--- src/rtl/hazard_stall_controller.sv ---
// hazard_stall_controller
//
// Pipeline hazard sequencer for a 5-stage RV32I core (F/D/X/M/W). It covers the
// hazards that operand forwarding cannot resolve:
//   - load-use: the load result is only usable once the load reaches W, so a
//     dependent instruction in D is held while bubbles are inserted into X
//   - taken branch/jump redirect resolved in X: the two younger stages are flushed
//   - data-memory wait: the whole front of the pipe is frozen and W gets bubbles
// It also keeps saturating counters of stall cycles and redirects.
//
// Parameters
//   LOAD_LAT    stall cycles needed with the load in X and its consumer in D (1..3)
//   CNT_W       width of the performance counters
//
// Ports
//   clk_i        clock
//   rst_i        synchronous reset, active-high
//   instD_i      instruction in D (0 = bubble)
//   instX_i      instruction in X
//   instM_i      instruction in M
//   pc_sel_i     taken branch/jump resolved in X this cycle
//   mem_busy_i   data memory not ready, M-stage access must be held
//   stall_F_o    hold PC
//   stall_D_o    hold the F/D register
//   stall_X_o    hold the D/X register
//   stall_M_o    hold the X/M register
//   flush_D_o    load a bubble into the F/D register
//   flush_X_o    load a bubble into the D/X register
//   flush_W_o    load a bubble into the M/W register
//   state_o      0 = RUN, 1 = LU_STALL, 2 = MEM_WAIT
//   stall_cnt_o  total stall cycles (saturating)
//   flush_cnt_o  total redirects (saturating)

module hazard_stall_controller #(
  parameter int unsigned LOAD_LAT = 2,
  parameter int unsigned CNT_W    = 32
) (
  input  logic             clk_i,
  input  logic             rst_i,
  input  logic [31:0]      instD_i,
  input  logic [31:0]      instX_i,
  input  logic [31:0]      instM_i,
  input  logic             pc_sel_i,
  input  logic             mem_busy_i,
  output logic             stall_F_o,
  output logic             stall_D_o,
  output logic             stall_X_o,
  output logic             stall_M_o,
  output logic             flush_D_o,
  output logic             flush_X_o,
  output logic             flush_W_o,
  output logic [1:0]       state_o,
  output logic [CNT_W-1:0] stall_cnt_o,
  output logic [CNT_W-1:0] flush_cnt_o
);

  localparam logic [6:0] OpLoad   = 7'b0000011;
  localparam logic [6:0] OpLui    = 7'b0110111;
  localparam logic [6:0] OpAuipc  = 7'b0010111;
  localparam logic [6:0] OpJal    = 7'b1101111;
  localparam logic [6:0] OpRType  = 7'b0110011;
  localparam logic [6:0] OpBType  = 7'b1100011;

  // Stall lengths for a consumer one and two instructions behind the load.
  localparam logic [1:0] NeedX = 2'(LOAD_LAT);
  localparam logic [1:0] NeedM = 2'(LOAD_LAT - 1);

  typedef enum logic [1:0] {
    StRun     = 2'd0,
    StLuStall = 2'd1,
    StMemWait = 2'd2
  } state_t;

  state_t           state_q;
  state_t           saved_q;   // state to resume when the memory wait ends
  logic [1:0]       lu_cnt_q;  // load-use stall cycles still to be output
  logic [CNT_W-1:0] stall_cnt_q;
  logic [CNT_W-1:0] flush_cnt_q;

  // ---------------------------------------------------------------------------
  // Instruction field decode
  // ---------------------------------------------------------------------------
  logic [6:0] op_d;
  logic [4:0] rs1_d;
  logic [4:0] rs2_d;
  logic [6:0] op_x;
  logic [4:0] rd_x;
  logic [6:0] op_m;
  logic [4:0] rd_m;

  assign op_d  = instD_i[6:0];
  assign rs1_d = instD_i[19:15];
  assign rs2_d = instD_i[24:20];
  assign op_x  = instX_i[6:0];
  assign rd_x  = instX_i[11:7];
  assign op_m  = instM_i[6:0];
  assign rd_m  = instM_i[11:7];

  // Fields that play no part in hazard detection.
  logic unused_inst_bits;
  assign unused_inst_bits = ^{instD_i[31:25], instD_i[14:7], instX_i[31:12], instM_i[31:12]};

  logic use_rs1_d;
  logic use_rs2_d;
  logic load_x;
  logic load_m;
  logic dep_x;
  logic dep_m;

  // Store data is not a source here: the store-forward path covers it.
  assign use_rs1_d = (op_d != OpLui) && (op_d != OpAuipc) && (op_d != OpJal);
  assign use_rs2_d = (op_d == OpRType) || (op_d == OpBType);

  // rd != 0 on the load side keeps x0 from ever matching.
  assign load_x = (op_x == OpLoad) && (rd_x != 5'd0);
  assign load_m = (op_m == OpLoad) && (rd_m != 5'd0);

  assign dep_x = load_x && ((use_rs1_d && (rs1_d == rd_x)) || (use_rs2_d && (rs2_d == rd_x)));
  assign dep_m = load_m && ((use_rs1_d && (rs1_d == rd_m)) || (use_rs2_d && (rs2_d == rd_m)));

  // ---------------------------------------------------------------------------
  // Cycle action: memory wait > redirect > load-use
  // ---------------------------------------------------------------------------
  state_t     eff_state;
  logic       mem_hold;
  logic       lu_stall;
  logic       redirect;
  logic [1:0] need_n;
  logic       stall_cycle;

  // In the cycle mem_busy_i falls the register still says MEM_WAIT; behave as
  // the interrupted state so a pending load-use stall resumes immediately.
  assign eff_state = (state_q == StMemWait) ? saved_q : state_q;

  always_comb begin
    mem_hold = 1'b0;
    lu_stall = 1'b0;
    redirect = 1'b0;
    need_n   = 2'd0;
    if (!rst_i) begin
      if (mem_busy_i) begin
        mem_hold = 1'b1;
      end else if (eff_state == StLuStall) begin
        // X holds a bubble here, so pc_sel_i and new load-use are ignored.
        lu_stall = 1'b1;
      end else if (pc_sel_i) begin
        redirect = 1'b1;
      end else if (dep_x) begin
        need_n = NeedX;
      end else if (dep_m) begin
        need_n = NeedM;
      end
    end
  end

  assign stall_cycle = lu_stall || (need_n != 2'd0);

  assign stall_F_o = mem_hold || stall_cycle;
  assign stall_D_o = mem_hold || stall_cycle;
  assign stall_X_o = mem_hold;
  assign stall_M_o = mem_hold;
  assign flush_D_o = redirect;
  assign flush_X_o = redirect || stall_cycle;
  assign flush_W_o = mem_hold;

  // ---------------------------------------------------------------------------
  // State and counters
  // ---------------------------------------------------------------------------
  always_ff @(posedge clk_i) begin
    if (rst_i) begin
      state_q     <= StRun;
      saved_q     <= StRun;
      lu_cnt_q    <= 2'd0;
      stall_cnt_q <= '0;
      flush_cnt_q <= '0;
    end else begin
      if (mem_hold) begin
        // Remember where we were only on entry; lu_cnt_q stays frozen.
        if (state_q != StMemWait) begin
          saved_q <= state_q;
        end
        state_q <= StMemWait;
      end else if (lu_stall) begin
        if (lu_cnt_q <= 2'd1) begin
          state_q  <= StRun;
          lu_cnt_q <= 2'd0;
        end else begin
          state_q  <= StLuStall;
          lu_cnt_q <= lu_cnt_q - 2'd1;
        end
      end else if (need_n > 2'd1) begin
        // The current cycle is the first stall; the rest come from LU_STALL.
        state_q  <= StLuStall;
        lu_cnt_q <= need_n - 2'd1;
      end else begin
        state_q <= StRun;
      end

      if ((mem_hold || stall_cycle) && (stall_cnt_q != '1)) begin
        stall_cnt_q <= stall_cnt_q + 1'b1;
      end
      if (redirect && (flush_cnt_q != '1)) begin
        flush_cnt_q <= flush_cnt_q + 1'b1;
      end
    end
  end

  assign state_o     = state_q;
  assign stall_cnt_o = stall_cnt_q;
  assign flush_cnt_o = flush_cnt_q;

endmodule
--- config.mk ---
export PLATFORM = ihp-sg13g2
export DESIGN_NAME = hazard_stall_controller
export DESIGN_NICKNAME = d
export VERILOG_FILES = /design/src/rtl/hazard_stall_controller.sv
export SDC_FILE = /design/constraint.sdc
export NUM_CORES = 1
export LEC_CHECK = 0
export BUFFER_PORTS_ARGS = -buffer_cell sg13g2_buf_2
export CAP_MARGIN = 15
export CORE_MARGIN = 24
export CORE_UTILIZATION = 50
export DETAILED_ROUTE_END_ITERATION = 8
export HOLD_SLACK_MARGIN = 0.1
export PLACE_DENSITY = 0.8
export SLEW_MARGIN = 20
export SYNTH_ARGS = -nofsm -noshare
export SYNTH_HDL_FRONTEND = slang
export SYNTH_SLANG_ARGS = --single-unit
--- constraint.sdc ---
create_clock -name clk_i -period 4.6 [get_ports clk_i]
set_input_delay 0.69 -clock clk_i [delete_from_list [all_inputs] [get_ports clk_i]]
set_output_delay 0.69 -clock clk_i [all_outputs]
set_load 0.01 [all_outputs]
==> impl_metrics.tcl, run 1 <==
set metrics [dict create \
    rsz0062_at_grt "false" \
    finClkSkew_ns 0.00547 \
    dr.first_iter.drc_count 159 \
    min_period_over_period 0.560 \
    grt_max_degree 17 \
    drv_fanout 1 \
    avgSynthCellArea_um2 15.7 \
    cts_resized 0 \
    path_max_fanout 3 \
    drc 0 \
    vias 3761 \
    synth_warnings 1 \
    cts-root-buf "buf_4" \
    synth_seq_cells 70 \
    setup_tns_ns 0 \
    utilization 0.640 \
    ys_seq_area_frac 0.449 \
    finalWirelength_mm 16.4 \
    cellLeakagePower_nw 384 \
    grt_pass1_wl_mm 25.2 \
    required_ns 3.91 \
    synthCells 487 \
    path_clk_slew_ns 0.03 \
    cp.arrival_ns 1.89 \
    pwr-share-seq 0.620 \
    taps 0 \
    cts.hold.buffers_added 0 \
    design.die.area_um2 29500 \
    synthesis.area_um2 7640 \
    cap_violations 0 \
    p_comb_frac 0.049 \
    grt_pass1_vias 3838 \
    ys.flop_type "dfrbpq_1" \
    hold_viol_final 0 \
    numCtsBuffers 17 \
    critPathKind "in2out" \
    ys_types 35 \
    post-dp-hpwl_mm 13.3 \
    pin_count 173 \
    holdCritPathClass "reg2reg" \
    pwr-share-clk 0.331 \
    slew_headroom 0.847 \
    fin_crit_ns 2.58 \
    violations "fanout limit" \
    cts_tree "done" \
    stdcell_area_um2 9550 \
    coreArea_um2 14900 \
    grt.total_usage 0.0759 \
    routedWlPerCell_um 23.7 \
    powerDensity_nw_per_um2 140 \
    drive_above_1_share 0.205 \
    firstDrtPassIters 5 \
    synthToLayoutAreaGrowth_pct 25.0 \
    status "complete, but fails checks" \
    finalSetupViolCount 0 \
    cts_sinks 70 \
    dpl_cell_area_um2 9100 \
    timing.hold.ws_ns 0.303 \
    post-place-ws_ns 2.02 \
    internal_power_mw 1.12 \
    synth_top_area_frac 0.449 \
    crit_path_start_kind "primary input" \
    fillers 768 \
    peakVddDrop_mv 3.54 \
    clk_latency_ns 0.33 \
    drtAntennaViolNets 0 \
    initial_core_util 0.512 \
    setup_ws_ns 2.02 \
    cp-end-kind "output pin" \
    die_w_um 172 \
    final_cells 691 \
    dp_cells 664 \
    cts_max_level 4 \
    final_nets 783 \
    synth_area_leader_cell "dfrbpq_1" \
    clockBufferDepth 2 \
    synth.area.top_cells "dfrbpq_1, nor2_1, xor2_1, nand3_1, xnor2_1" \
    std_cell_rows 32 \
    total_power_mw 1.33 \
    via_per_inst 5.44 \
    n_antenna_cell 0 \
    p_sw_frac 0.160 \
    fmax_mhz 388 \
    gp_congestion 0.514 \
    worst_pin_slew_ns 0.384 \
    overflow 0 \
    io_buffers 117 \
    grt_antenna_before_repair 0 \
    final_max_slew_viol_count 0 \
    cts_setup_buffers 0 \
    p_sw_mw 0.213 \
    die_h_um 172 \
]
-- final cells by class --
| type | count | area, um^2 | area share |
|---|---|---|---|
| inverter | 19 | 105 | 0.0110 |
| multi-input combinational | 366 | 3840 | 0.402 |
| timing repair buffer | 139 | 1220 | 0.128 |
| clock inverter | 10 | 54.4 | 0.00570 |
| sequential | 70 | 3430 | 0.359 |
| tie | 70 | 508 | 0.0532 |
| clock buffer | 17 | 392 | 0.0410 |
-- path summary, 6_finish.rpt --
kind / end / start / cells after the start / slack [ns]
setup reg to reg: stall_cnt_o[24] / stall_cnt_o[0] / 7 / 2.45
hold reg to reg: lu_cnt_q[0] / lu_cnt_q[1] / 2 / 0.30
hold / removal: lu_cnt_q[0] / lu_cnt_q[1] / 2 / 0.30
setup / recovery: stall_D_o / instX_i[10] / 9 / 2.02
-- layout by cell type, fill, tap and decap left out, drive strengths merged, types with 21 or more instances in the layout --
cell type / n
buf: 156
dfrbpq: 70
tiehi: 70
nor2: 66
nand3: 32
xor2: 30
inv: 29
nand2: 27
a21oi: 23
nand4: 22
nor2b: 21
-- flip-flops by register name, summed over array words and instances (netlist names) --
name         flops
saved_q          2
stall_cnt_o     32
flush_cnt_o     32
lu_cnt_q         2
state_o          2
-- worst max-delay path: stages --
cell and delay [ns]:
buf_2 0.08, nor4_1 0.18, nor2b_1 0.17, or4_1 0.13
nor3_1 0.04, or4_1 0.23, a21oi_1 0.18, nor2_1 0.09
buf_2 0.10
-- power groups by stage --
stage | Sequential, mW | Combinational (mW) | Clock [mW]
floorplan | 0.836 | 0.0353 | 0
global placement | 0.836 | 0.0612 | 0
detailed placement | 0.836 | 0.0636 | 0
CTS | 0.827 | 0.0639 | 0.452
global route | 0.827 | 0.0722 | 0.477
finish | 0.828 | 0.0650 | 0.442
-- layer usage --
layer,up-vias,wire length [um],track usage
Metal5,-,0,0
Metal3,77,6530,0.106
Metal1,2061,-,-
Metal4,0,318,0
Metal2,1623,9520,0.209
-- cells in the mapped netlist, types with 18 or more instances --
master,n
inv_1,18
nand2_1,26
xor2_1,30
buf_1,25
nor2_1,65
nand4_1,22
a21oi_1,23
nor2b_1,21
dfrbpq_1,70
nand3_1,32
xnor2_1,20
-- cell families after synthesis --
group,Yosys count,synth area share
mux,13,0.0309
other cells,1,0.000950
buf+inv,50,0.0480
simple gates,256,0.317
compound gates,47,0.0594
xor+xnor,50,0.0950
flops,70,0.449
Note: power is estimated with default switching activity, not from simulation.
==> inputs of run 2 (changes only) <==
Clock period 4.6 ns to 2.6 ns, I/O delays scaled along.
==> run 2 against run 1 <==
  * The run still ends with fanout limit unresolved
  * Sequential share of layout area shrank 0.055 points
  * Hold slack lost 0.00086 ns
  * Global-route usage about the same
  * Via count rose by 1.7%
  * Die area unchanged
  * Highest routed layer is now Metal5
==> impl_metrics.tcl, run 2 (same netlist as run 1, synthesis figures left out) <==
set metrics [dict create \
    status "complete, but fails checks" \
    violations "fanout limit" \
    grt_antenna_before_repair 0 \
    slew_headroom 0.852 \
    grt_pass1_wl_mm 25.2 \
    coreArea_um2 14900 \
    path_max_fanout 8 \
    grt_pass1_vias 3802 \
    n_antenna_cell 0 \
    pwr-share-seq 0.622 \
    fmax_mhz 464 \
    hold_start "lu_cnt_q[1]" \
    grt.total_usage 0.0759 \
    crit_cells 9 \
    final_nets 785 \
    pin_count 173 \
    pwr-share-clk 0.329 \
    firstDrtPassIters 4 \
    p_sw_mw 0.372 \
    dr_wl_metal3_mm 6.52 \
    io_buffers 117 \
    powerDensity_nw_per_um2 246 \
    post-place-ws_ns 0.484 \
    worst_pin_slew_ns 0.371 \
    finalWirelength_mm 16.4 \
    cts-root-buf "buf_4" \
    holdCritPathClass "reg2reg" \
    wl_metal4_um 524 \
    cts_tree "done" \
    cp.arrival_ns 2.36 \
    path_clk_slew_ns 0.03 \
    grt_max_degree 17 \
    cts.hold.buffers_added 0 \
    setup_tns_ns 0 \
    min_period_over_period 0.828 \
    dp_cells 666 \
    std_cell_rows 32 \
    r2r-start "stall_cnt_o[0]" \
    finalSetupViolCount 0 \
    fin_crit_ns 2.15 \
    r2r_cells 9 \
    die_h_um 172 \
    required_ns 2.81 \
    r2r-end "stall_cnt_o[18]" \
    design.die.area_um2 29500 \
    gp_congestion 0.518 \
    p_sw_frac 0.158 \
    finClkSkew_ns 0.00715 \
    cts_max_level 4 \
    final_cells 693 \
    cp-end-kind "flip-flop" \
    wl_metal2_mm 9.36 \
    synthToLayoutAreaGrowth_pct 25.1 \
    vias 3825 \
    cap_violations 0 \
    p_comb_frac 0.049 \
    startpoint "stall_cnt_o[0]" \
    critPathBufInv 1 \
    cts_sinks 70 \
    crit_top_cell "nand4_1" \
    routedWlPerCell_um 23.7 \
    crit_path_end "stall_cnt_o[18]" \
    max_stage_delay_ns 0.33 \
    critPathKind "reg2reg" \
    final_common_cell "buf_2" \
    clockBufferDepth 2 \
    hold_viol_final 0 \
    numCtsBuffers 17 \
    peakVddDrop_mv 3.33 \
    drv_fanout 1 \
    drive_above_1_share 0.205 \
    initial_core_util 0.512 \
    drc 0 \
    taps 0 \
    cts_resized 0 \
    overflow 0 \
    utilization 0.641 \
    drtAntennaViolNets 0 \
    cellLeakagePower_nw 375 \
    crit_path_start_kind "flip-flop" \
    post-dp-hpwl_mm 13.6 \
    setup_ws_ns 0.447 \
    crit_slowest_cell "nor4_2" \
    final_max_slew_viol_count 0 \
    cts_setup_buffers 0 \
    rsz0062_at_grt "false" \
    layout_common_cells "buf_2, dfrbpq_1, tiehi, nor2_1, nand3_1" \
    via_per_inst 5.52 \
    die_w_um 172 \
    clk_latency_ns 0.33 \
    internal_power_mw 1.98 \
    ff2ff_setup_slack_ns 0.45 \
    cp_cell_sequence "nand4_1 > nor4_2 > and4_1 > and2_1 > nand4_1 > buf_1 > nand3_1 > o21ai_1 > a21oi_1" \
    dr.first_iter.drc_count 165 \
    critPathTopFamily "simple AND/OR/NAND/NOR gates" \
]
[run 2: changes by cell type in the layout (fill, tap and decap cells not counted), sizes merged]
| cell | delta |
|---|---|
| buf | +2 |
[run 2: worst min-delay path by stage]
stage | endpoint | slack, ns | cells after the start
floorplan | saved_q[1] | 0.27 | 2
global placement | saved_q[1] | 0.28 | 2
detailed placement | lu_cnt_q[0] | 0.30 | 2
CTS | lu_cnt_q[0] | 0.31 | 2
global route | lu_cnt_q[1] | 0.33 | 2
finish | lu_cnt_q[0] | 0.30 | 2
[run 2: through the flow]
stage | total power, mW | cell area [um^2] | hold slack [ns]
4_1_cts | 2.37 | 9560 | 0.308
2_1_floorplan | 1.54 | 8140 | 0.266
6_report | 2.36 | 9560 | 0.302
3_5_place_dp | 1.59 | 9120 | 0.299
5_1_grt | 2.44 | 9560 | 0.328
3_3_place_gp | 1.59 | 9120 | 0.277
[run 2: layout make-up]
cell class / count / area [um^2]
fill: 806 / 5360
clock buffer: 17 / 392
multi-input combinational: 366 / 3840
clock inverter: 10 / 54.4
timing repair buffer: 141 / 1240
inverter: 19 / 105
sequential: 70 / 3430
tie: 70 / 508
[run 2: layer usage]
metal | share of wire | vias to the layer above | track usage
Metal1 | - | 2064 | -
Metal2 | 0.57 | 1651 | 0.206
Metal3 | 0.40 | 106 | 0.108
Metal4 | 0.032 | 4 | 0.000926
Metal5 | 0.00043 | - | 0
[run 2: tightest hold or removal path, stage by stage (launching register included)]
cell and delay, ns:
dfrbpq_1 0.18, nand2_1 0.03, a21oi_1 0.05
[run 2: power by group through the flow]
stage / Sequential (mW) / Combinational [mW] / Clock [mW]
floorplan: 1.48 / 0.0624 / 0
global placement: 1.48 / 0.108 / 0
detailed placement: 1.48 / 0.113 / 0
CTS: 1.46 / 0.113 / 0.797
global route: 1.46 / 0.129 / 0.848
finish: 1.46 / 0.115 / 0.776
==> inputs of run 3 (changes only) <==
Settings changed: CORE_UTILIZATION 50 to 46, PLACE_DENSITY 0.8 to 0.78.
Clock period 2.6 ns to 1.9 ns, I/O delays scaled along.
==> run 3 against run 2 <==
  * The run still ends with fanout limit unresolved
  * Register-to-register slack got worse by 0.28 ns
  * Utilization decreased by 3.7 points
  * Sequential power up 37%
  * Critical path type unchanged
  * Highest routed layer is now Metal4
==> impl_metrics.tcl, run 3 (same netlist as run 1, synthesis figures left out) <==
set metrics [dict create \
    status "complete, but fails checks" \
    violations "fanout limit" \
    internal_power_mw 2.72 \
    total_power_mw 3.25 \
    cts_max_level 4 \
    wl_metal2_mm 9.71 \
    final_common_cell "buf_2" \
    io_buffers 117 \
    drtAntennaViolNets 0 \
    numCtsBuffers 17 \
    path_clk_slew_ns 0.03 \
    fin_crit_ns 1.74 \
    critPathTopFamily "simple AND/OR/NAND/NOR gates" \
    cts-root-buf "buf_4" \
    critPathBufInv 1 \
    coreArea_um2 16000 \
    die_h_um 177 \
    peakVddDrop_mv 9.24 \
    cellLeakagePower_nw 441 \
    worst_pin_slew_ns 0.217 \
    grt_pass1_wl_mm 26.4 \
    fillers 874 \
    cp.arrival_ns 1.95 \
    cp-end-kind "flip-flop" \
    final_max_slew_viol_count 0 \
    p_comb_frac 0.049 \
    final_nets 797 \
    cts_tree "done" \
    synthToLayoutAreaGrowth_pct 26.7 \
    min_period_over_period 0.915 \
    finalWirelength_mm 16.8 \
    cts_sinks 70 \
    overflow 0 \
    dp_cells 677 \
    crit_top_cell "nand4_1" \
    p_sw_mw 0.529 \
    post-dp-hpwl_mm 13.7 \
    finClkSkew_ns 0.00648 \
    path_max_fanout 7 \
    max_stage_delay_ns 0.25 \
    design.die.area_um2 31300 \
    required_ns 2.11 \
    drc 0 \
    grt_max_degree 17 \
    drv_fanout 1 \
    slew_headroom 0.913 \
    routedWlPerCell_um 23.8 \
    vias 3899 \
    crit_slowest_cell "dfrbpq_1" \
    grt_antenna_before_repair 0 \
    pwr-share-seq 0.617 \
    finalSetupViolCount 0 \
    drive_above_1_share 0.210 \
    dr.first_iter.drc_count 197 \
    pin_count 173 \
    grt_pass1_vias 3945 \
    register_area_um2 3430 \
    final_cells 705 \
    die_w_um 177 \
    cp_cell_sequence "nand4_1 > nor4_2 > and4_1 > nand4_1 > buf_1 > nor3_1 > and2_1 > mux2_1" \
    wl_metal4_um 455 \
    n_antenna_cell 0 \
    critPathKind "reg2reg" \
    via_per_inst 5.53 \
    gp_congestion 0.542 \
    grt.total_usage 0.0744 \
    clockBufferDepth 2 \
    firstDrtPassIters 4 \
    holdCritPathClass "in2reg" \
    crit_path_start_kind "flip-flop" \
    cap_violations 0 \
    pwr-share-clk 0.334 \
    hold_viol_final 0 \
    fmax_mhz 575 \
    powerDensity_nw_per_um2 335 \
    taps 0 \
    clk_latency_ns 0.34 \
    layout_common_cells "buf_2, dfrbpq_1, tiehi, nor2_1, nand3_1" \
    dr_wl_metal3_mm 6.63 \
    std_cell_rows 33 \
    initial_core_util 0.476 \
    p_sw_frac 0.163 \
    multiInputGateArea_um2 3850 \
]
[run 3: cell count changes in the layout (fill, tap and decap cells not counted)]
cell / previous run / this run
buf_1: 24 / 31
buf_2: 117 / 121
buf_8: 16 / 17
nor4_1: 8 / 7
nor4_2: 2 / 3
[run 3: layer usage]
| metal | vias up | global-route usage | part of all wire |
|---|---|---|---|
| Metal2 | 1738 | 0.203 | 0.58 |
| Metal1 | 2091 | - | - |
| Metal3 | 70 | 0.104 | 0.39 |
| Metal5 | - | 0 | 0 |
| Metal4 | 0 | 0.00231 | 0.027 |
[run 3: area by class of cell]
cell class | count | area share
clock buffers | 17 | 0.0405
clock inverters | 10 | 0.00562
inverters | 19 | 0.0109
multi-input cells | 366 | 0.397
flip-flops and latches | 70 | 0.354
tie cells | 70 | 0.0525
repair buffers | 153 | 0.139
[run 3: per-stage QoR]
step           setup WS [ns]  hold slack, ns  utilization  TNS [ns]  area [um^2]
6_report               0.162           0.136        0.603         0         9680
5_1_grt              -0.0273           0.134        0.603   -0.0777         9680
4_1_cts                0.138           0.132        0.602         0         9670
3_5_place_dp          0.0763           0.286        0.575         0         9220
3_3_place_gp           0.130           0.275        0.575         0         9220
2_1_floorplan          0.157           0.266            -         0         8140
[run 3: what timing repair did]
action | 4_1_cts | 5_1_grt
hold buffers | 0 | 0
gates resized for setup | 0 | 1
setup buffers | 0 | 1
endpoints found under the setup margin | 0 | 8
[run 3: path summary, 6_finish.rpt]
path / cells past startpoint / endpoint / start / slack [ns]
min: 2 / lu_cnt_q[0] / rst_i / 0.14
min reg2reg: 2 / saved_q[1] / saved_q[1] / 0.29
max reg2reg: 8 / stall_cnt_o[27] / stall_cnt_o[0] / 0.16
max: 8 / stall_cnt_o[27] / stall_cnt_o[0] / 0.16
[run 3: power groups by stage]
stage               sequential, mW  combinational [mW]  clock, mW
global placement              2.02               0.154          0
floorplan                     2.02              0.0854          0
CTS                           2.00               0.158       1.11
detailed placement            2.02               0.157          0
global route                  2.00               0.179       1.17
finish                        2.00               0.160       1.08
